The PDK used here is ASAP7 with modified .lib files: the timing, capacitance and power values were changed, while the .lef, .gds and wire RC files are unchanged. All results below are for the modified .lib, and differ from what the original PDK gives.

===== src/rtl/wash_ctrl_multi.sv =====
// Multi-rinse washing-machine sequencer: door check, fill, detergent, wash, drain,
// RINSE_COUNT rinse rounds, spin. Internal phase timer, pause/resume, fill/drain
// watchdogs and a door-open safety fault. All outputs come straight from flops.
module wash_ctrl_multi #(
  parameter int unsigned TIMER_W       = 16,
  parameter int unsigned RINSE_COUNT   = 2,
  parameter int unsigned WASH_TICKS    = 1000,
  parameter int unsigned RINSE_TICKS   = 500,
  parameter int unsigned SPIN_TICKS    = 300,
  parameter int unsigned FILL_TIMEOUT  = 200,
  parameter int unsigned DRAIN_TIMEOUT = 200
) (
  input  logic       clk,
  input  logic       reset,
  input  logic       close_door,
  input  logic       start,
  input  logic       pause,
  input  logic       fill,
  input  logic       detergent,
  input  logic       drained,
  input  logic       fault_clr,
  output logic       door_lock,
  output logic       motor_on,
  output logic       fill_on,
  output logic       drain_on,
  output logic       detergent_on,
  output logic       done,
  output logic       error,
  output logic [1:0] err_code,
  output logic [2:0] state_o,
  output logic [3:0] rinse_o
);

  typedef enum logic [2:0] {
    S_IDLE      = 3'd0,
    S_FILL      = 3'd1,
    S_DETERGENT = 3'd2,
    S_WASH      = 3'd3,
    S_DRAIN     = 3'd4,
    S_SPIN      = 3'd5,
    S_COMPLETE  = 3'd6,
    S_FAULT     = 3'd7
  } state_t;

  localparam logic [TIMER_W-1:0] WASH_LAST  = TIMER_W'(WASH_TICKS - 1);
  localparam logic [TIMER_W-1:0] RINSE_LAST = TIMER_W'(RINSE_TICKS - 1);
  localparam logic [TIMER_W-1:0] SPIN_LAST  = TIMER_W'(SPIN_TICKS - 1);
  localparam logic [TIMER_W-1:0] FILL_LAST  = TIMER_W'(FILL_TIMEOUT - 1);
  localparam logic [TIMER_W-1:0] DRAIN_LAST = TIMER_W'(DRAIN_TIMEOUT - 1);
  localparam logic [3:0]         RINSE_MAX  = 4'(RINSE_COUNT);

  state_t             state_q, state_d;
  logic [TIMER_W-1:0] timer_q, timer_d;
  logic [3:0]         drains_q, drains_d;
  logic [1:0]         err_q, err_d;
  logic               seen_q, seen_d;

  logic door_lock_q, door_lock_d;
  logic motor_q, motor_d;
  logic fill_on_q, fill_on_d;
  logic drain_on_q, drain_on_d;
  logic det_on_q, det_on_d;
  logic done_q, done_d;
  logic error_q, error_d;

  logic               in_phase;
  logic               hold;
  logic [TIMER_W-1:0] wash_last;

  // Phase states are the ones where the door is locked and pause applies.
  assign in_phase  = (state_q == S_FILL) || (state_q == S_DETERGENT) ||
                     (state_q == S_WASH) || (state_q == S_DRAIN) || (state_q == S_SPIN);
  assign wash_last = (drains_q == 4'd0) ? WASH_LAST : RINSE_LAST;

  // Next-state: door fault > pause > watchdog > normal phase transition.
  always_comb begin
    state_d  = state_q;
    drains_d = drains_q;
    err_d    = err_q;
    seen_d   = 1'b0;
    hold     = 1'b0;
    if (in_phase && !close_door) begin
      state_d = S_FAULT;
      err_d   = 2'd3;
    end else if (in_phase && pause) begin
      hold = 1'b1;
    end else begin
      case (state_q)
        S_IDLE: begin
          if (start && close_door) begin
            state_d  = S_FILL;
            drains_d = 4'd0;
          end
        end
        S_FILL: begin
          if (timer_q == FILL_LAST) begin
            state_d = S_FAULT;
            err_d   = 2'd1;
          end else if (fill) begin
            state_d = (drains_q == 4'd0) ? S_DETERGENT : S_WASH;
          end
        end
        S_DETERGENT: begin
          if (detergent) state_d = S_WASH;
        end
        S_WASH: begin
          if (timer_q == wash_last) state_d = S_DRAIN;
        end
        S_DRAIN: begin
          if (timer_q == DRAIN_LAST) begin
            state_d = S_FAULT;
            err_d   = 2'd2;
          end else if (drained) begin
            if (drains_q == RINSE_MAX) begin
              state_d = S_SPIN;
            end else begin
              drains_d = drains_q + 4'd1;
              state_d  = S_FILL;
            end
          end
        end
        S_SPIN: begin
          if (timer_q == SPIN_LAST) state_d = S_COMPLETE;
        end
        S_COMPLETE: begin
          state_d = S_IDLE;
        end
        S_FAULT: begin
          seen_d = seen_q || drained;
          if (drained && fault_clr) begin
            state_d = S_IDLE;
            err_d   = 2'd0;
            seen_d  = 1'b0;
          end
        end
        default: ;
      endcase
    end

    timer_d = timer_q;
    if (state_d != state_q || !in_phase) begin
      timer_d = '0;
    end else if (!hold) begin
      timer_d = timer_q + TIMER_W'(1);
    end
  end

  // Actuator decode of the next state so the output flops track the state register.
  always_comb begin
    door_lock_d = 1'b0;
    motor_d     = 1'b0;
    fill_on_d   = 1'b0;
    drain_on_d  = 1'b0;
    det_on_d    = 1'b0;
    done_d      = 1'b0;
    error_d     = 1'b0;
    case (state_d)
      S_FILL: begin
        door_lock_d = 1'b1;
        fill_on_d   = !hold;
      end
      S_DETERGENT: begin
        door_lock_d = 1'b1;
        det_on_d    = !hold;
      end
      S_WASH: begin
        door_lock_d = 1'b1;
        motor_d     = !hold;
      end
      S_DRAIN: begin
        door_lock_d = 1'b1;
        drain_on_d  = !hold;
      end
      S_SPIN: begin
        door_lock_d = 1'b1;
        motor_d     = !hold;
        drain_on_d  = !hold;
      end
      S_COMPLETE: begin
        done_d = 1'b1;
      end
      S_FAULT: begin
        error_d     = 1'b1;
        drain_on_d  = 1'b1;
        door_lock_d = !seen_d;
      end
      default: ;
    endcase
  end

  // State, timer and programme bookkeeping registers.
  always_ff @(posedge clk or negedge reset) begin
    if (!reset) begin
      state_q  <= S_IDLE;
      timer_q  <= '0;
      drains_q <= 4'd0;
      err_q    <= 2'd0;
      seen_q   <= 1'b0;
    end else begin
      state_q  <= state_d;
      timer_q  <= timer_d;
      drains_q <= drains_d;
      err_q    <= err_d;
      seen_q   <= seen_d;
    end
  end

  // Registered actuator and status outputs.
  always_ff @(posedge clk or negedge reset) begin
    if (!reset) begin
      door_lock_q <= 1'b0;
      motor_q     <= 1'b0;
      fill_on_q   <= 1'b0;
      drain_on_q  <= 1'b0;
      det_on_q    <= 1'b0;
      done_q      <= 1'b0;
      error_q     <= 1'b0;
    end else begin
      door_lock_q <= door_lock_d;
      motor_q     <= motor_d;
      fill_on_q   <= fill_on_d;
      drain_on_q  <= drain_on_d;
      det_on_q    <= det_on_d;
      done_q      <= done_d;
      error_q     <= error_d;
    end
  end

  assign door_lock    = door_lock_q;
  assign motor_on     = motor_q;
  assign fill_on      = fill_on_q;
  assign drain_on     = drain_on_q;
  assign detergent_on = det_on_q;
  assign done         = done_q;
  assign error        = error_q;
  assign err_code     = err_q;
  assign state_o      = 3'(state_q);
  assign rinse_o      = drains_q;

endmodule


===== config.mk =====
export PLATFORM = asap7
export DESIGN_NAME = wash_ctrl_multi
export DESIGN_NICKNAME = d
export VERILOG_FILES = /design/src/rtl/wash_ctrl_multi.sv
export SDC_FILE = /design/constraint.sdc
export NUM_CORES = 1
export LEC_CHECK = 0
export BUFFER_PORTS_ARGS = -buffer_cell BUFx2_ASAP7_75t_R
export CAP_MARGIN = 15
export CORE_ASPECT_RATIO = 1.2
export CORE_MARGIN = 1.2
export CORE_UTILIZATION = 45
export CORNER = WC
export DETAILED_ROUTE_END_ITERATION = 16
export PLACE_DENSITY_LB_ADDON = 0.3
export SYNTH_ARGS = -nofsm -noshare
export SYNTH_HDL_FRONTEND = slang
export SYNTH_SLANG_ARGS = --single-unit
export WC_NLDM_LIB_FILES = /design/modified/asap7sc7p5t_AO_RVT_SS_nldm_211120.lib /design/modified/asap7sc7p5t_INVBUF_RVT_SS_nldm_220122.lib /design/modified/asap7sc7p5t_OA_RVT_SS_nldm_211120.lib /design/modified/asap7sc7p5t_SIMPLE_RVT_SS_nldm_211120.lib /design/modified/asap7sc7p5t_SEQ_RVT_SS_nldm_220123.lib

===== constraint.sdc =====
# times in ps, capacitances in fF
create_clock -name clk -period 890 [get_ports clk]
set_input_delay 0 -clock clk [delete_from_list [all_inputs] [get_ports clk]]
set_output_delay 0 -clock clk [all_outputs]
set_load 0.5 [all_outputs]

===== asap7_excerpts/config.mk =====
# From asap7/config.mk (excerpt)
# The design's config.mk overrides what is set with ?=.
export DONT_USE_CELLS          = *x1p*_ASAP7* *xp*_ASAP7*
export DONT_USE_CELLS          += SDF* ICG*
export MIN_ROUTING_LAYER       ?= M2
export MIN_CLK_ROUTING_LAYER   ?= M4
export MAX_ROUTING_LAYER       ?= M7

===== asap7_excerpts/tech.lef =====
# From asap7/lef/asap7_tech_1x_201209.lef (excerpt)
LAYER M1
  TYPE ROUTING ;
  DIRECTION VERTICAL ;
  PITCH 0.036 ;
  WIDTH 0.018 ;
END M1
LAYER M2
  TYPE ROUTING ;
  DIRECTION HORIZONTAL ;
  WIDTH 0.018 ;
  PITCH 0.045 0.036 ;
END M2
LAYER M3
  TYPE ROUTING ;
  DIRECTION VERTICAL ;
  PITCH 0.036 ;
  WIDTH 0.018 ;
END M3
LAYER M4
  TYPE ROUTING ;
  DIRECTION HORIZONTAL ;
  PITCH 0.048 ;
  WIDTH 0.024 ;
END M4
LAYER M5
  TYPE ROUTING ;
  DIRECTION VERTICAL ;
  PITCH 0.048 ;
  WIDTH 0.024 ;
END M5
LAYER M6
  TYPE ROUTING ;
  DIRECTION HORIZONTAL ;
  PITCH 0.064 ;
  WIDTH 0.032 ;
END M6
LAYER M7
  TYPE ROUTING ;
  DIRECTION VERTICAL ;
  PITCH 0.064 ;
  WIDTH 0.032 ;
  TYPE ROUTING ;
  DIRECTION VERTICAL ;
END M7
# From asap7/lef/asap7sc7p5t_28_R_1x_220121a.lef (excerpt)
SITE asap7sc7p5t
  CLASS CORE ;
  SIZE 0.054 BY 0.270 ;
END asap7sc7p5t

===== asap7_excerpts/setRC.tcl =====
# From asap7/setRC.tcl (excerpt)
# Resistance in kohm and capacitance in fF, per um of wire. Final timing uses extracted values instead.
set_layer_rc -layer M2 -resistance 4.62311E-02 -capacitance 1.84542E-01
set_layer_rc -layer M3 -resistance 3.63251E-02 -capacitance 1.53955E-01
set_layer_rc -layer M4 -resistance 2.03083E-02 -capacitance 1.89434E-01
set_layer_rc -layer M5 -resistance 1.93005E-02 -capacitance 1.71593E-01
set_layer_rc -layer M6 -resistance 1.18619E-02 -capacitance 1.76146E-01
set_layer_rc -layer M7 -resistance 1.25311E-02 -capacitance 1.47030E-01
set_wire_rc -signal -resistance 3.23151E-02 -capacitance 1.73323E-01
set_wire_rc -clock -resistance 5.13971E-02 -capacitance 1.44549E-01

===== asap7_excerpts/modified/cells.lib =====
/* modified .lib (not the original values) */
/* Excerpt of the modified library that the flow read. It holds, for a selection of cell families,
   the type with the most total area after synthesis of the first run. Some cells of the worst setup
   path after synthesis of the first run are included. Some of that path's arcs have their delay
   table, with only the index points near the path's slews and loads. Of an arc's conditions, only
   those that set its delay on the path are kept. Further tables are examples, with their first few
   index points only. All files have the units and conditions of the first. Everything else is left
   out. */
/* /design/modified/asap7sc7p5t_AO_RVT_SS_nldm_211120.lib (modified) */
library (asap7sc7p5t_AO_RVT_SS_nldm_211120) {
  delay_model : table_lookup;
  capacitive_load_unit (1,ff);
  leakage_power_unit : "1pW";
  time_unit : "1ps";
  voltage_unit : "1V";
  input_threshold_pct_fall : 50;
  input_threshold_pct_rise : 50;
  nom_voltage : 0.63;
  output_threshold_pct_fall : 50;
  output_threshold_pct_rise : 50;
  slew_lower_threshold_pct_fall : 10;
  slew_lower_threshold_pct_rise : 10;
  slew_upper_threshold_pct_fall : 90;
  slew_upper_threshold_pct_rise : 90;
  lu_table_template (delay_template_7x7_x1) {
    variable_1 : input_net_transition;
    variable_2 : total_output_net_capacitance;
  }
  cell (AO32x1_ASAP7_75t_R) {
    area : 0.11664;
    leakage_power () {
      value : 2436.04;
    }
    pin (Y) {
      direction : output;
      function : "(A1 * A2 * A3) + (B1 * B2)";
      timing () {
        related_pin : "A3";
        timing_sense : positive_unate;
        timing_type : combinational;
        when : "(A1 * A2 * B1 * !B2)";
        cell_rise (delay_template_7x7_x1) {
          index_1 ("10, 20, 40");
          index_2 ("0.72, 1.44");
          values ( \
            "26.6331, 31.1838", \
            "28.2811, 32.8274", \
            "31.2036, 35.7578" \
          );
        }
      }
    }
    pin (A1) {
      direction : input;
      capacitance : 0.649099;
      rise_capacitance : 0.645107;
      fall_capacitance : 0.649099;
    }
    pin (A2) {
      direction : input;
      capacitance : 0.532167;
      rise_capacitance : 0.532167;
      fall_capacitance : 0.528439;
    }
    pin (A3) {
      direction : input;
      capacitance : 0.599304;
      rise_capacitance : 0.599304;
      fall_capacitance : 0.593994;
    }
    pin (B1) {
      direction : input;
      capacitance : 0.577395;
      rise_capacitance : 0.577395;
      fall_capacitance : 0.577068;
    }
    pin (B2) {
      direction : input;
      capacitance : 0.518601;
      rise_capacitance : 0.518601;
      fall_capacitance : 0.512777;
    }
  }
}
/* /design/modified/asap7sc7p5t_INVBUF_RVT_SS_nldm_220122.lib (modified) */
library (asap7sc7p5t_INVBUF_RVT_SS_nldm_211120) {
  lu_table_template (delay_template_7x7_x1) {
    variable_1 : input_net_transition;
    variable_2 : total_output_net_capacitance;
  }
  power_lut_template (power_template_7x7_x1) {
    variable_1 : input_transition_time;
    variable_2 : total_output_net_capacitance;
  }
  cell (BUFx2_ASAP7_75t_R) {
    area : 0.0729;
    leakage_power () {
      value : 2319.66;
    }
    pin (Y) {
      direction : output;
      function : "A";
    }
    pin (A) {
      direction : input;
      capacitance : 0.46598;
      rise_capacitance : 0.46598;
      fall_capacitance : 0.465865;
    }
  }
  cell (BUFx3_ASAP7_75t_R) {
    area : 0.08748;
    pin (Y) {
      direction : output;
      function : "A";
      timing () {
        related_pin : "A";
        timing_sense : positive_unate;
        timing_type : combinational;
        cell_fall (delay_template_7x7_x1) {
          index_1 ("20, 40");
          index_2 ("2.88, 5.76");
          values ( \
            "23.7682, 27.7826", \
            "28.6863, 32.7159" \
          );
        }
      }
    }
    pin (A) {
      direction : input;
      capacitance : 0.54069;
      rise_capacitance : 0.540644;
      fall_capacitance : 0.54069;
    }
  }
  cell (INVx1_ASAP7_75t_R) {
    area : 0.04374;
    leakage_power () {
      value : 898.091;
    }
    pin (Y) {
      direction : output;
      function : "!A";
      timing () {
        related_pin : "A";
        timing_sense : negative_unate;
        timing_type : combinational;
        cell_rise (delay_template_7x7_x1) {
          index_1 ("5, 10, 20");
          index_2 ("0.72, 1.44");
          values ( \
            "6.45842, 9.50515", \
            "7.60858, 10.6763", \
            "9.8865, 13.0187" \
          );
        }
      }
      internal_power () {
        related_pin : "A";
        rise_power (power_template_7x7_x1) {
          index_1 ("5, 10");
          index_2 ("0.72, 1.44, 2.88");
          values ( \
            "0.0661561, 0.0671774, 0.0679034", \
            "0.0642649, 0.0657206, 0.0665764" \
          );
        }
      }
    }
    pin (A) {
      direction : input;
      capacitance : 0.665581;
      rise_capacitance : 0.665581;
      fall_capacitance : 0.664829;
    }
  }
}
/* /design/modified/asap7sc7p5t_OA_RVT_SS_nldm_211120.lib (modified) */
library (asap7sc7p5t_OA_RVT_SS_nldm_211120) {
  lu_table_template (delay_template_7x7_x1) {
    variable_1 : input_net_transition;
    variable_2 : total_output_net_capacitance;
  }
  cell (OAI21x1_ASAP7_75t_R) {
    area : 0.11664;
    leakage_power () {
      value : 2195.59;
    }
    pin (Y) {
      direction : output;
      function : "(!A1 * !A2) + (!B)";
      timing () {
        related_pin : "A1";
        timing_sense : negative_unate;
        timing_type : combinational;
        cell_rise (delay_template_7x7_x1) {
          index_1 ("5, 10, 20");
          index_2 ("0.72, 1.44, 2.88");
          values ( \
            "12.9964, 17.0179, 24.9375", \
            "14.2097, 18.2121, 26.1886", \
            "16.8116, 20.8241, 28.8152" \
          );
        }
      }
    }
    pin (A1) {
      direction : input;
      capacitance : 0.98711;
      rise_capacitance : 0.98711;
      fall_capacitance : 0.977741;
    }
    pin (A2) {
      direction : input;
      capacitance : 0.839392;
      rise_capacitance : 0.839392;
      fall_capacitance : 0.837599;
    }
    pin (B) {
      direction : input;
      capacitance : 1.12086;
      rise_capacitance : 1.11997;
      fall_capacitance : 1.12086;
    }
  }
}
/* /design/modified/asap7sc7p5t_SIMPLE_RVT_SS_nldm_211120.lib (modified) */
library (asap7sc7p5t_SIMPLE_RVT_SS_nldm_211120) {
  lu_table_template (delay_template_7x7_x1) {
    variable_1 : input_net_transition;
    variable_2 : total_output_net_capacitance;
  }
  power_lut_template (power_template_7x7_x1) {
    variable_1 : input_transition_time;
    variable_2 : total_output_net_capacitance;
  }
  cell (AND2x2_ASAP7_75t_R) {
    area : 0.08748;
    leakage_power () {
      value : 2574.64;
    }
    pin (Y) {
      direction : output;
      function : "(A * B)";
      timing () {
        related_pin : "B";
        timing_sense : positive_unate;
        timing_type : combinational;
        cell_rise (delay_template_7x7_x1) {
          index_1 ("10, 20, 40");
          index_2 ("1.44, 2.88, 5.76");
          values ( \
            "23.4173, 27.9062, 35.7906", \
            "25.9613, 30.4378, 38.3498", \
            "30.9321, 35.3903, 43.2849" \
          );
        }
      }
      internal_power () {
        related_pin : "B";
        rise_power (power_template_7x7_x1) {
          index_1 ("5, 10, 20");
          index_2 ("1.44, 2.88");
          values ( \
            "0.134683, 0.140551", \
            "0.133036, 0.138515", \
            "0.129591, 0.134666" \
          );
        }
      }
    }
    pin (A) {
      direction : input;
      capacitance : 0.58622;
      rise_capacitance : 0.58622;
      fall_capacitance : 0.572672;
    }
    pin (B) {
      direction : input;
      capacitance : 0.642408;
      rise_capacitance : 0.641753;
      fall_capacitance : 0.642408;
    }
  }
  cell (NAND2x1_ASAP7_75t_R) {
    area : 0.08748;
    leakage_power () {
      value : 1417.66;
    }
    pin (Y) {
      direction : output;
      function : "(!A) + (!B)";
      timing () {
        related_pin : "A";
        timing_sense : negative_unate;
        timing_type : combinational;
        cell_rise (delay_template_7x7_x1) {
          index_1 ("5, 10, 20");
          index_2 ("0.72, 1.44");
          values ( \
            "13.2847, 17.497", \
            "14.7439, 18.9924", \
            "17.8835, 22.1063" \
          );
        }
      }
    }
    pin (A) {
      direction : input;
      capacitance : 1.03589;
      rise_capacitance : 1.03589;
      fall_capacitance : 0.99951;
    }
    pin (B) {
      direction : input;
      capacitance : 1.03538;
      rise_capacitance : 1.03527;
      fall_capacitance : 1.03538;
    }
  }
  cell (NOR2x1_ASAP7_75t_R) {
    area : 0.08748;
    leakage_power () {
      value : 2732.11;
    }
    pin (Y) {
      direction : output;
      function : "(!A * !B)";
      timing () {
        related_pin : "A";
        timing_sense : negative_unate;
        timing_type : combinational;
        cell_rise (delay_template_7x7_x1) {
          index_1 ("5, 10");
          index_2 ("0.72, 1.44, 2.88");
          values ( \
            "14.2236, 18.9667, 28.3494", \
            "15.8883, 20.6666, 30.0879" \
          );
        }
      }
    }
    pin (A) {
      direction : input;
      capacitance : 0.921401;
      rise_capacitance : 0.89483;
      fall_capacitance : 0.921401;
    }
    pin (B) {
      direction : input;
      capacitance : 0.936541;
      rise_capacitance : 0.936541;
      fall_capacitance : 0.934852;
    }
  }
  cell (OR3x1_ASAP7_75t_R) {
    area : 0.08748;
    leakage_power () {
      value : 1309.9;
    }
    pin (Y) {
      direction : output;
      function : "(A) + (B) + (C)";
    }
    pin (A) {
      direction : input;
      capacitance : 0.499753;
      rise_capacitance : 0.499753;
      fall_capacitance : 0.499079;
    }
    pin (B) {
      direction : input;
      capacitance : 0.464922;
      rise_capacitance : 0.458921;
      fall_capacitance : 0.464922;
    }
    pin (C) {
      direction : input;
      capacitance : 0.465396;
      rise_capacitance : 0.457266;
      fall_capacitance : 0.465396;
    }
  }
  cell (OR5x1_ASAP7_75t_R) {
    area : 0.11664;
    pin (Y) {
      direction : output;
      function : "(A) + (B) + (C) + (D) + (E)";
      timing () {
        related_pin : "E";
        timing_sense : positive_unate;
        timing_type : combinational;
        cell_fall (delay_template_7x7_x1) {
          index_1 ("10, 20, 40");
          index_2 ("0.72, 1.44");
          values ( \
            "89.7525, 98.6199", \
            "92.1417, 100.993", \
            "95.9959, 104.843" \
          );
        }
      }
    }
    pin (A) {
      direction : input;
      capacitance : 0.439583;
      rise_capacitance : 0.439583;
      fall_capacitance : 0.437688;
    }
    pin (B) {
      direction : input;
      capacitance : 0.395612;
      rise_capacitance : 0.389938;
      fall_capacitance : 0.395612;
    }
    pin (C) {
      direction : input;
      capacitance : 0.394207;
      rise_capacitance : 0.386819;
      fall_capacitance : 0.394207;
    }
    pin (D) {
      direction : input;
      capacitance : 0.395371;
      rise_capacitance : 0.38667;
      fall_capacitance : 0.395371;
    }
    pin (E) {
      direction : input;
      capacitance : 0.42922;
      rise_capacitance : 0.419618;
      fall_capacitance : 0.42922;
    }
  }
  cell (TIEHIx1_ASAP7_75t_R) {
    area : 0.04374;
    leakage_power () {
      value : 1.96362;
    }
    pin (H) {
      direction : output;
      function : "1";
    }
  }
  cell (XOR2x2_ASAP7_75t_R) {
    area : 0.16038;
    leakage_power () {
      value : 4410.65;
    }
    pin (Y) {
      direction : output;
      function : "(A * !B) + (!A * B)";
      timing () {
        related_pin : "B";
        timing_sense : negative_unate;
        timing_type : combinational;
        when : "A";
        cell_rise (delay_template_7x7_x1) {
          index_1 ("10, 20, 40");
          index_2 ("1.44, 2.88, 5.76");
          values ( \
            "42.2975, 47.3789, 56.1414", \
            "45.2979, 50.3836, 59.1383", \
            "50.9433, 56.0149, 64.7843" \
          );
        }
      }
    }
    pin (A) {
      direction : input;
      capacitance : 1.14379;
      rise_capacitance : 1.05773;
      fall_capacitance : 1.14379;
    }
    pin (B) {
      direction : input;
      capacitance : 1.21656;
      rise_capacitance : 1.21656;
      fall_capacitance : 1.20576;
    }
  }
}
/* /design/modified/asap7sc7p5t_SEQ_RVT_SS_nldm_220123.lib (modified) */
library (asap7sc7p5t_SEQ_RVT_SS_nldm_220123) {
  lu_table_template (delay_template_7x7) {
    variable_1 : input_net_transition;
    variable_2 : total_output_net_capacitance;
  }
  power_lut_template (passive_power_template_7x1) {
    variable_1 : input_transition_time;
  }
  cell (DFFASRHQNx1_ASAP7_75t_R) {
    area : 0.37908;
    leakage_power () {
      value : 5966.54;
    }
    pin (QN) {
      direction : output;
      function : "IQN";
      timing () {
        related_pin : "CLK";
        timing_sense : non_unate;
        timing_type : rising_edge;
        cell_fall (delay_template_7x7) {
          index_1 ("5, 10, 20");
          index_2 ("2.88, 5.76");
          values ( \
            "111.167, 133.155", \
            "113.153, 135.126", \
            "117.093, 139.076" \
          );
        }
      }
    }
    pin (CLK) {
      direction : input;
      capacitance : 0.455681;
      rise_capacitance : 0.455681;
      fall_capacitance : 0.455066;
      internal_power () {
        when : "(!D * !RESETN * !SETN * !QN)";
        rise_power (passive_power_template_7x1) {
          index_1 ("5, 10");
          values ( \
            "0.216513, 0.21491" \
          );
        }
      }
    }
    pin (D) {
      direction : input;
      capacitance : 0.554202;
      rise_capacitance : 0.554202;
      fall_capacitance : 0.547778;
    }
    pin (RESETN) {
      direction : input;
      capacitance : 0.739226;
      rise_capacitance : 0.739226;
      fall_capacitance : 0.736119;
    }
    pin (SETN) {
      direction : input;
      capacitance : 1.07773;
      rise_capacitance : 1.07773;
      fall_capacitance : 1.0772;
    }
    ff (IQN,IQNN) {
      clear : "!SETN";
      clocked_on : "CLK";
      next_state : "!D";
      preset : "!RESETN";
    }
  }
}

The following results are with the modified .lib, not the original.
Use of the excerpt's cells after synthesis of the first run.
Instances and area: DFFASRHQNx1 (number 33, total area 12.510 µm²); AND2x2 (number 21, total area 1.837 µm²); INVx1 (number 39, total area 1.706 µm²); AO32x1 (number 12, total area 1.400 µm²); BUFx2 (number 18, total area 1.312 µm²); XOR2x2 (number 8, total area 1.283 µm²); OR3x1 (number 12, total area 1.050 µm²); NAND2x1 (number 11, total area 0.962 µm²); OAI21x1 (number 8, total area 0.933 µm²); NOR2x1 (number 10, total area 0.875 µm²); OR5x1 (number 2, total area 0.233 µm²); BUFx3 (number 1, total area 0.087 µm²); TIEHIx1 (number 1, total area 0.044 µm²); types not in the excerpt (20) (number 87, total area 9.885 µm²); total (number 263, total area 34.117 µm²).

Slew, load and delay along the worst setup path after synthesis of the first run. OpenSTA, ideal clock, no wires.

Kind: register -> register. Clock arrival at the launching flip-flop: 0.0 ps.

Arc by arc: DFFASRHQNx1 (pins CLK to QN, edge in and out rise to fall, input slew 0.0 ps, fanout 6, output load 3.84 fF, arc delay 116.5 ps); OR3x1 (pins C to Y, edge in and out fall to fall, input slew 73.9 ps, fanout 2, output load 0.94 fF, arc delay 70.9 ps); OR4x1 (pins D to Y, edge in and out fall to fall, input slew 28.1 ps, fanout 3, output load 1.34 fF, arc delay 83.0 ps); OR5x1 (pins E to Y, edge in and out fall to fall, input slew 37.6 ps, fanout 1, output load 0.54 fF, arc delay 93.3 ps); BUFx3 (pins A to Y, edge in and out fall to fall, input slew 31.1 ps, fanout 7, output load 5.07 fF, arc delay 29.5 ps); OR4x1 (pins C to Y, edge in and out fall to fall, input slew 17.4 ps, fanout 1, output load 1.21 fF, arc delay 78.1 ps); XOR2x2 (pins B to Y, edge in and out fall to rise, input slew 35.7 ps, fanout 2, output load 1.22 fF, arc delay 49.0 ps); AND2x2 (pins B to Y, edge in and out rise to rise, input slew 16.2 ps, fanout 1, output load 0.60 fF, arc delay 22.4 ps); AO32x1 (pins A3 to Y, edge in and out rise to rise, input slew 10.4 ps, fanout 1, output load 0.55 fF, arc delay 25.7 ps).

Arrival: 568.4 ps. Data required time: 853.0 ps. Setup slack: 284.6 ps.

The following results are with the modified .lib, not the original.
==> metrics.cfg, run 1 <==
[status]
status=completed

[timing]
finalHoldViolations=0
worst_pin_slew_ps=204
post-route-period-util=0.762
rsz0062_at_grt=no
slew_headroom=0.364
finalCriticalPeriod_ps=678
clock.fmax_mhz=1470
tns_ps=0
setup_viol=0
skew_ps=6.03
maxSlewViolCount=0

[finish]
area_growth_pct=14.9
finalNonFillerCells=387
regArea_um2=12.5
final_cell_mix=INVx1, BUFx2, DFFASRHQNx1, TIEHIx1, AND2x2
diodes=0
nNetsFinal=327
multi_input_area_um2=18.3
finalCoreUtilization=0.542
fill_cells=412
final_common_cell=INVx1
layout-drive-gt1-share=0.285

[worst_setup_path]
max_stage_delay_ps=145
critical_path_class=flip-flop to flip-flop
worstPathCellList=OR3x1 -> OR4x1 -> OR5x1 -> OR4x1 -> XOR2x2 -> AND2x2 -> AO32x1
cp.arrival_ps=703
startpoint_type=flip-flop
end_kind=flip-flop
cpMostUsedCell=OR4x1
cpMaxStageDelayCell=DFFASRHQNx1
required_ps=915
critPathBufInv=0
critical-path-top-delay-family=simple AND/OR/NAND/NOR gates
path_max_fanout=7

[detailed_routing]
detail_route.wl_per_cell_um=1.65
drtIter0Drc=85
wl_um=639
drc=0
drtPass1Iterations=2
via_per_inst=6.49
ant_nets=0
vias=2511

[place]
portBuffers=24
place.gp.congestion=0.562
dp_cells=371
dp_hpwl_um=465

[synth]
async_reset_ff_frac=1.00
synthCells=263
ys_warn_count=1
syn_area_per_cell_um2=0.130
synth_ff_type=DFFASRHQNx1
syn_area_um2=34.1
ys_seq_area_frac=0.367
synth.distinct_cells=33
synth_seq_cells=33

[clocking]
cts_buffer_depth=2
clk_transition_reported_paths_ps=40
cts-resized-gates=0
cts-buffers-inserted=5
htree_levels=2
clkLatencyLatePin_ps=54
cts_tree=done
cts.sinks=33
cts_root_buf=BUFx2

[floorplanning]
dieArea_um2=124
die_h_um=11.9
core-area_um2=72.4
fp.dieW_um=10.3
start_util=0.471
ioPinCount=25
fp-row-count=34

[pwr]
peakVddDrop_uv=1150
power_density_nw_per_um2=4200
power_leakage_nw=522
p_total_w=0.000165

[grt]
grt_pass1_wl_um=1070
grt_pass1_vias=2342
overflow=0
grtUsageTotal=0.0657
grt_max_degree=34

[job]
drv_cap=0

[min_path]
worst_hold_path_type=input port to async pin

## routing by layer
| layer | routed length [µm] | global-route usage |
|---|---|---|
| M2 | 244 | 0.140 |
| M6 | 0 | 0 |
| M4 | 41 | 0.0147 |
| M7 | 0 | 0 |
| M3 | 337 | 0.146 |
| M5 | 16 | 0.0168 |
## stage by stage
step / setup WS (ps) / hold slack (ps) / cell area (µm²)
5_1_grt: 198 / 1.48 / 39.2
3_5_place_dp: 219 / 28.2 / 38.1
4_1_cts: 213 / 0.0360 / 39.2
6_report: 212 / 0.0722 / 39.2
2_1_floorplan: 285 / -30.2 / 35.5
3_3_place_gp: 226 / 28.2 / 38.1
## synthesized netlist by cell type, drive strengths merged (8+ instances only)
cell type | n | area [µm²]
NOR2 | 10 | 0.875
DFFASRHQN | 33 | 12.5
AO21 | 12 | 1.05
AND3 | 16 | 1.40
BUF | 20 | 1.55
AND2 | 21 | 1.84
INV | 39 | 1.71
AO32 | 12 | 1.40
XOR2 | 8 | 1.28
OAI21 | 8 | 0.933
NAND2 | 11 | 0.962
AND4 | 12 | 1.22
OR3 | 12 | 1.05
## logic make-up after synthesis
family | after synthesis | share of synthesized area
buf+inv | 59 | 0.0953
compound gates | 55 | 0.194
other cells | 1 | 0.00128
flops | 33 | 0.367
xor+xnor | 11 | 0.0517
simple gates | 104 | 0.291
## registers in the layout, indices dropped and copies added, names as in the netlist
name,count
door_lock,1
timer_q,16
done,1
error,1
drain_on,1
detergent_on,1
seen_q,1
fill_on,1
rinse_o,4
motor_on,1
err_code,2
state_o,3
## timing repair
action | 4_1_cts | 5_1_grt
hold buffers | 8 | 0
hold endpoints to repair | 37 | 0
setup buffers | 0 | 0
## tightest hold or removal path, cell delays in order
cell	delay [ps]
BUFx2	13
BUFx2	15
BUFx2	15
BUFx2	70
## cell type report
| class | instances | share of cell area |
|---|---|---|
| clock buffers | 5 | 0.00930 |
| clock inverters | 3 | 0.00521 |
| inverters | 39 | 0.0435 |
| multi-input cells | 170 | 0.467 |
| flip-flops and latches | 33 | 0.319 |
| well taps | 68 | 0.0506 |
| tie cells | 33 | 0.0368 |
| repair buffers | 36 | 0.0684 |
## where the power goes
group	switching, W	internal [W]
clock	0.0000128	0.00000348
sequential	0.00000507	0.0000380
combinational	0.0000690	0.0000359
total	0.0000869	0.0000773
## final timing paths
path                       slack (ps)  depth (start not counted)           to   startpoint
max in group asynchronous         842                          4   timer_q[6]        reset
min                              0.07                          4  err_code[0]        reset
min in group clk                    2                          4  err_code[1]   close_door
min reg2reg                       102                          2  err_code[1]  err_code[1]
max                               212                          7  timer_q[15]   timer_q[2]
max reg2reg                       212                          7  timer_q[15]   timer_q[2]
(Power assumes the default switching activity.)
==> run 2: changes to the inputs <==
==> constraint.sdc (replaced) <==
# times in ps, capacitances in fF
create_clock -name clk -period 630 [get_ports clk]
set_input_delay 0 -clock clk [delete_from_list [all_inputs] [get_ports clk]]
set_output_delay 0 -clock clk [all_outputs]
set_load 0.5 [all_outputs]
The following results are with the modified .lib, not the original.
==> metrics.cfg, run 2 (synthesis results as in run 1) <==
[worst_setup_path]
cpMostUsedCell=OR4x1  ; unchanged
critPathLaunch=timer_q[2]  ; unchanged
critical_path_class=flip-flop to flip-flop  ; unchanged
max_stage_delay_ps=105  ; was 145 ps
path_max_fanout=7  ; unchanged
cpMaxStageDelayCell=DFFASRHQNx1  ; unchanged
cp.arrival_ps=616  ; was 703 ps
required_ps=656  ; was 915 ps
end_kind=flip-flop  ; unchanged
r2r-start=timer_q[2]  ; unchanged
worstPathCellList=OR3x1 -> OR4x1 -> OR5x1 -> BUFx3 -> OR4x1 -> XOR2x2 -> AND2x2 -> AO32x1  ; was OR3x1 -> OR4x1 -> OR5x1 -> OR4x1 -> XOR2x2 -> AND2x2 -> AO32x1
startpoint_type=flip-flop  ; unchanged

[clocking]
cts-buffers-inserted=5  ; unchanged
cts-resized-gates=0  ; unchanged
cts_tree=done  ; unchanged
clkLatencyLatePin_ps=54  ; about the same
clk_transition_reported_paths_ps=40  ; about the same
htree_levels=2  ; unchanged
cts_buffer_depth=2  ; unchanged
cts_root_buf=BUFx2  ; unchanged
cts.sinks=33  ; unchanged

[detailed_routing]
vias=2613  ; was 2511
ant_nets=0  ; unchanged
drc=0  ; unchanged
detail_route.wl_per_cell_um=1.64  ; was 1.65 µm
drtPass1Iterations=2  ; unchanged
wl_um=655  ; was 639 µm
drtIter0Drc=59  ; was 85
via_per_inst=6.55  ; was 6.49

[finish]
nNetsFinal=339  ; was 327
postLayoutCellArea_um2=40.3  ; was 39.2 µm²
largest_register_ff_count=16  ; unchanged
layout-drive-gt1-share=0.311  ; was 0.285
final_cell_mix=INVx1, BUFx2, DFFASRHQNx1, TIEHIx1, AND2x2  ; unchanged
fill_cells=392  ; was 412
top_register=timer_q  ; unchanged
final_common_cell=INVx1  ; unchanged
area_growth_pct=18.0  ; was 14.9%
diodes=0  ; unchanged
finalCoreUtilization=0.556  ; was 0.542

[floorplanning]
die_h_um=11.9  ; unchanged
ioPinCount=25  ; unchanged
dieArea_um2=124  ; unchanged
start_util=0.471  ; unchanged
core-area_um2=72.4  ; unchanged
fp.dieW_um=10.3  ; unchanged
fp-row-count=34  ; unchanged

[timing]
finalCriticalPeriod_ps=591  ; was 678 ps
finalHoldViolations=0  ; unchanged
holdWs_ps=0.700  ; was 0.0722 ps
tns_ps=0  ; unchanged
worst_pin_slew_ps=168  ; was 204 ps
rsz0062_at_grt=no  ; unchanged
clock.fmax_mhz=1690  ; was 1470 MHz
post-route-period-util=0.937  ; was 0.762
slew_headroom=0.475  ; was 0.364
maxSlewViolCount=0  ; unchanged
setup_viol=0  ; unchanged
skew_ps=6.05  ; was 6.03 ps

[grt]
grt_max_degree=34  ; unchanged
grt_pass1_wl_um=1070  ; about the same
overflow=0  ; unchanged
grt_pass1_vias=2402  ; was 2342
grtUsageTotal=0.0660  ; was 0.0657

[pwr]
power_density_nw_per_um2=5890  ; was 4200 nW/µm²
peakVddDrop_uv=1390  ; was 1150 µV
power_leakage_nw=554  ; was 522 nW

[place]
placed_cell_area_um2=39.1  ; was 38.1 µm²
dp_hpwl_um=477  ; was 465 µm
place.gp.congestion=0.548  ; was 0.562
portBuffers=24  ; unchanged

[status]
status=completed  ; unchanged

[min_path]
worst_hold_path_type=input port to async pin  ; unchanged

[job]
drv_cap=0  ; unchanged

run 2: critical path, delay by kind of cell (launching register included):
family	cells	cell delay, ps
AOI/OAI and AO/OA	1	27
xor gates and xnor gates	1	50
buffers and inverters	1	30
DFF	1	105
and+or+nand+nor	5	350
run 2: power by group:
part / total [W] / switching [W] / internal (W)
combinational: 0.000153 / 0.0000995 / 0.0000533
clock: 0.0000233 / 0.0000183 / 0.00000492
sequential: 0.0000605 / 0.00000673 / 0.0000536
run 2: area by class of cell:
| class | instances | area, µm² | area share |
|---|---|---|---|
| multi-input cells | 170 | 18.3 | 0.455 |
| flip-flops and latches | 33 | 12.5 | 0.311 |
| repair buffers | 48 | 3.73 | 0.0927 |
| well taps | 68 | 1.98 | 0.0493 |
| inverters | 39 | 1.71 | 0.0424 |
| tie cells | 33 | 1.44 | 0.0359 |
| clock buffers | 5 | 0.365 | 0.00905 |
| clock inverters | 3 | 0.204 | 0.00507 |
run 2: path summary, 6_finish.rpt:
path                               endpoint  slack (ps)  cells after the start
max in group asynchronous        timer_q[1]         580                      4
worst max register to register  timer_q[15]          39                      8
worst max-delay path            timer_q[15]          39                      8
min in group clk                err_code[1]           2                      4
worst min-delay path            err_code[0]         0.7                      4
worst min register to register  err_code[1]          99                      2
run 2: per-layer routing:
layer	share of wire	global-route usage	wire length, µm	up-vias
M1	-	-	-	1013
M2	0.38	0.140	251	1465
M3	0.52	0.145	339	119
M4	0.070	0.0157	46	16
M5	0.027	0.0186	18	0
M6	0	0	0	0
M7	0	0	0	-
run 2: repair_timing:
item / CTS / global route
setup buffers: 0 / 0
endpoints found under the setup margin: 0 / 0
endpoints found under the hold margin: 37 / 0
hold buffers: 8 / 0
run 2: per-stage QoR:
stage          cells  total power, W  setup WS, ps
6_report         399        0.000237          39.4
5_1_grt          399        0.000249          23.7
4_1_cts          399        0.000238          39.5
3_5_place_dp     383        0.000214          44.3
3_3_place_gp     383        0.000213          51.8
2_1_floorplan    295        0.000189          24.6
==> run 3: changes to the inputs <==
--- a/config.mk
+++ b/config.mk
@@ -6,7 +6,7 @@
 export NUM_CORES = 1
 export LEC_CHECK = 0
 export BUFFER_PORTS_ARGS = -buffer_cell BUFx2_ASAP7_75t_R
-export CAP_MARGIN = 15
+export CAP_MARGIN = 40
 export CORE_ASPECT_RATIO = 1.2
 export CORE_MARGIN = 1.2
 export CORE_UTILIZATION = 45
==> constraint.sdc (replaced) <==
# times in ps, capacitances in fF
create_clock -name clk -period 625 [get_ports clk]
set_input_delay 0 -clock clk [delete_from_list [all_inputs] [get_ports clk]]
set_output_delay 0 -clock clk [all_outputs]
set_load 0.5 [all_outputs]
The following results are with the modified .lib, not the original.
==> metrics.cfg, run 3 (synthesis results as in run 1) <==
[place]
dp_cells=383  ; unchanged
dp_hpwl_um=483  ; was 477 µm
place.gp.congestion=0.546  ; was 0.548
dpl_worst_slack_ps=23.0  ; was 44.3 ps
portBuffers=24  ; unchanged

[worst_setup_path]
reg2reg_slack_ps=19  ; was 39 ps
critPathLaunch=timer_q[0]  ; was timer_q[2]
r2r-start=timer_q[0]  ; was timer_q[2]
cpMostUsedCell=OR4x1  ; unchanged
max_stage_delay_ps=130  ; was 105 ps
end_kind=flip-flop  ; unchanged
required_ps=650  ; was 656 ps
critical_path_class=flip-flop to flip-flop  ; unchanged
path_max_fanout=6  ; was 7
startpoint_type=flip-flop  ; unchanged
cp.arrival_ps=631  ; was 616 ps
worstReg2RegEnd=timer_q[15]  ; unchanged
r2r_cells=7  ; was 8
cp-endpoint=timer_q[15]  ; unchanged
cpMaxStageDelayCell=OR5x1  ; was DFFASRHQNx1
worstPathCellList=OR3x1 -> OR4x1 -> OR5x1 -> OR4x1 -> XOR2x2 -> AND2x2 -> AO32x1  ; was OR3x1 -> OR4x1 -> OR5x1 -> BUFx3 -> OR4x1 -> XOR2x2 -> AND2x2 -> AO32x1

[finish]
layout-drive-gt1-share=0.311  ; unchanged
finalCoreUtilization=0.556  ; unchanged
largest_register_ff_count=16  ; unchanged
final_common_cell=INVx1  ; unchanged
area_growth_pct=18.0  ; unchanged
top_register=timer_q  ; unchanged
final_cell_mix=INVx1, BUFx2, DFFASRHQNx1, TIEHIx1, AND2x2  ; unchanged
diodes=0  ; unchanged
finalNonFillerCells=399  ; unchanged
nNetsFinal=339  ; unchanged

[floorplanning]
core-area_um2=72.4  ; unchanged
dieArea_um2=124  ; unchanged
fp.dieW_um=10.3  ; unchanged
die_h_um=11.9  ; unchanged
ioPinCount=25  ; unchanged
fp-row-count=34  ; unchanged
start_util=0.471  ; unchanged

[job]
drv_cap=0  ; unchanged

[clocking]
cts_tree=done  ; unchanged
cts-resized-gates=0  ; unchanged
cts.sinks=33  ; unchanged
cts-buffers-inserted=5  ; unchanged
htree_levels=2  ; unchanged
cts_buffer_depth=2  ; unchanged
holdBufCountCts=8  ; unchanged
cts_root_buf=BUFx2  ; unchanged
clkLatencyLatePin_ps=54  ; about the same
postCtsSetupBuffers=0  ; unchanged
clk_transition_reported_paths_ps=41  ; was 40 ps

[timing]
finalCriticalPeriod_ps=606  ; was 591 ps
worst_pin_slew_ps=165  ; was 168 ps
holdWs_ps=-0.382  ; was 0.700 ps
finalHoldViolations=1  ; was 0
setup_slack_ps=18.9  ; was 39.4 ps
clock.fmax_mhz=1650  ; was 1690 MHz
slew_headroom=0.483  ; was 0.475
skew_ps=6.08  ; was 6.05 ps
post-route-period-util=0.970  ; was 0.937
tns_ps=0  ; unchanged
setup_viol=0  ; unchanged
maxSlewViolCount=0  ; unchanged
rsz0062_at_grt=no  ; unchanged

[detailed_routing]
wl_m3_um=345  ; was 339 µm
vias=2608  ; was 2613
drt-m2-wl_um=245  ; was 251 µm
via_per_inst=6.54  ; was 6.55
m4_length_um=46  ; unchanged
detail_route.wl_per_cell_um=1.64  ; about the same
drtIter0Drc=63  ; was 59
drtPass1Iterations=4  ; was 2
routed.top_layer=M5  ; unchanged
drc=0  ; unchanged
wl_um=654  ; was 655 µm
ant_nets=0  ; unchanged

[pwr]
power_density_nw_per_um2=5940  ; was 5890 nW/µm²
peakVddDrop_uv=1360  ; was 1390 µV
power_leakage_nw=554  ; unchanged

[status]
status=finished, violations left  ; was completed
violations=hold timing

[grt]
overflow=0  ; unchanged
grtUsageTotal=0.0664  ; was 0.0660
grt_max_degree=34  ; unchanged
grt_pass1_vias=2452  ; was 2402
grt_pass1_wl_um=1100  ; was 1070 µm

[min_path]
worst_hold_path_type=input port to async pin  ; unchanged

run 3: cell counts in the layout (fill, tap and decap cells not counted):
No cell type changed its count.
run 3: area by class of cell:
cell class / count / area [µm²]
flip-flops and latches: 33 / 12.5
multi-input cells: 170 / 18.3
tie cells: 33 / 1.44
clock inverters: 3 / 0.204
repair buffers: 48 / 3.73
well taps: 68 / 1.98
fillers: 432 / 32.1
clock buffers: 5 / 0.365
inverters: 39 / 1.71
run 3: how the worst min path moves through the flow:
stage | from | endpoint | slack [ps] | cells after the start
finish | reset | err_code[0] | -0.4 | 4
global route | reset | err_code[0] | 3 | 4
CTS | close_door | err_code[1] | 0.2 | 4
detailed placement | reset | err_code[1] | 29 | 1
global placement | reset | err_code[0] | 28 | 1
floorplan | reset | detergent_on | -30 | 0
run 3: metrics by stage:
step,total power [W],instance area [µm²]
3_3_place_gp,0.000215,39.1
6_report,0.000239,40.3
5_1_grt,0.000250,40.3
3_5_place_dp,0.000216,39.1
2_1_floorplan,0.000191,35.5
4_1_cts,0.000240,40.3
run 3: layer usage:
metal | track usage | vias up
M1 | - | 1013
M2 | 0.139 | 1433
M3 | 0.151 | 147
M4 | 0.0141 | 15
M5 | 0.0158 | 0
M6 | 0 | 0
M7 | 0 | -
run 3: report_power, final:
| group | switching, W | leakage, nW | internal [W] | total (W) |
|---|---|---|---|---|
| registers | 0.00000683 | 102 | 0.0000541 | 0.0000610 |
| logic | 0.000100 | 443 | 0.0000538 | 0.000155 |
| clock network | 0.0000185 | 9.39 | 0.00000496 | 0.0000235 |
| total | 0.000126 | 554 | 0.000113 | 0.000239 |
run 3: worst max-delay path, delay by kind of cell (launching register included):
kind             cells  cell delay [ps]
flip-flops           1              105
AO/OA/AOI/OAI        1               27
AND/OR/NAND/NOR      5              397
XOR/XNOR             1               50
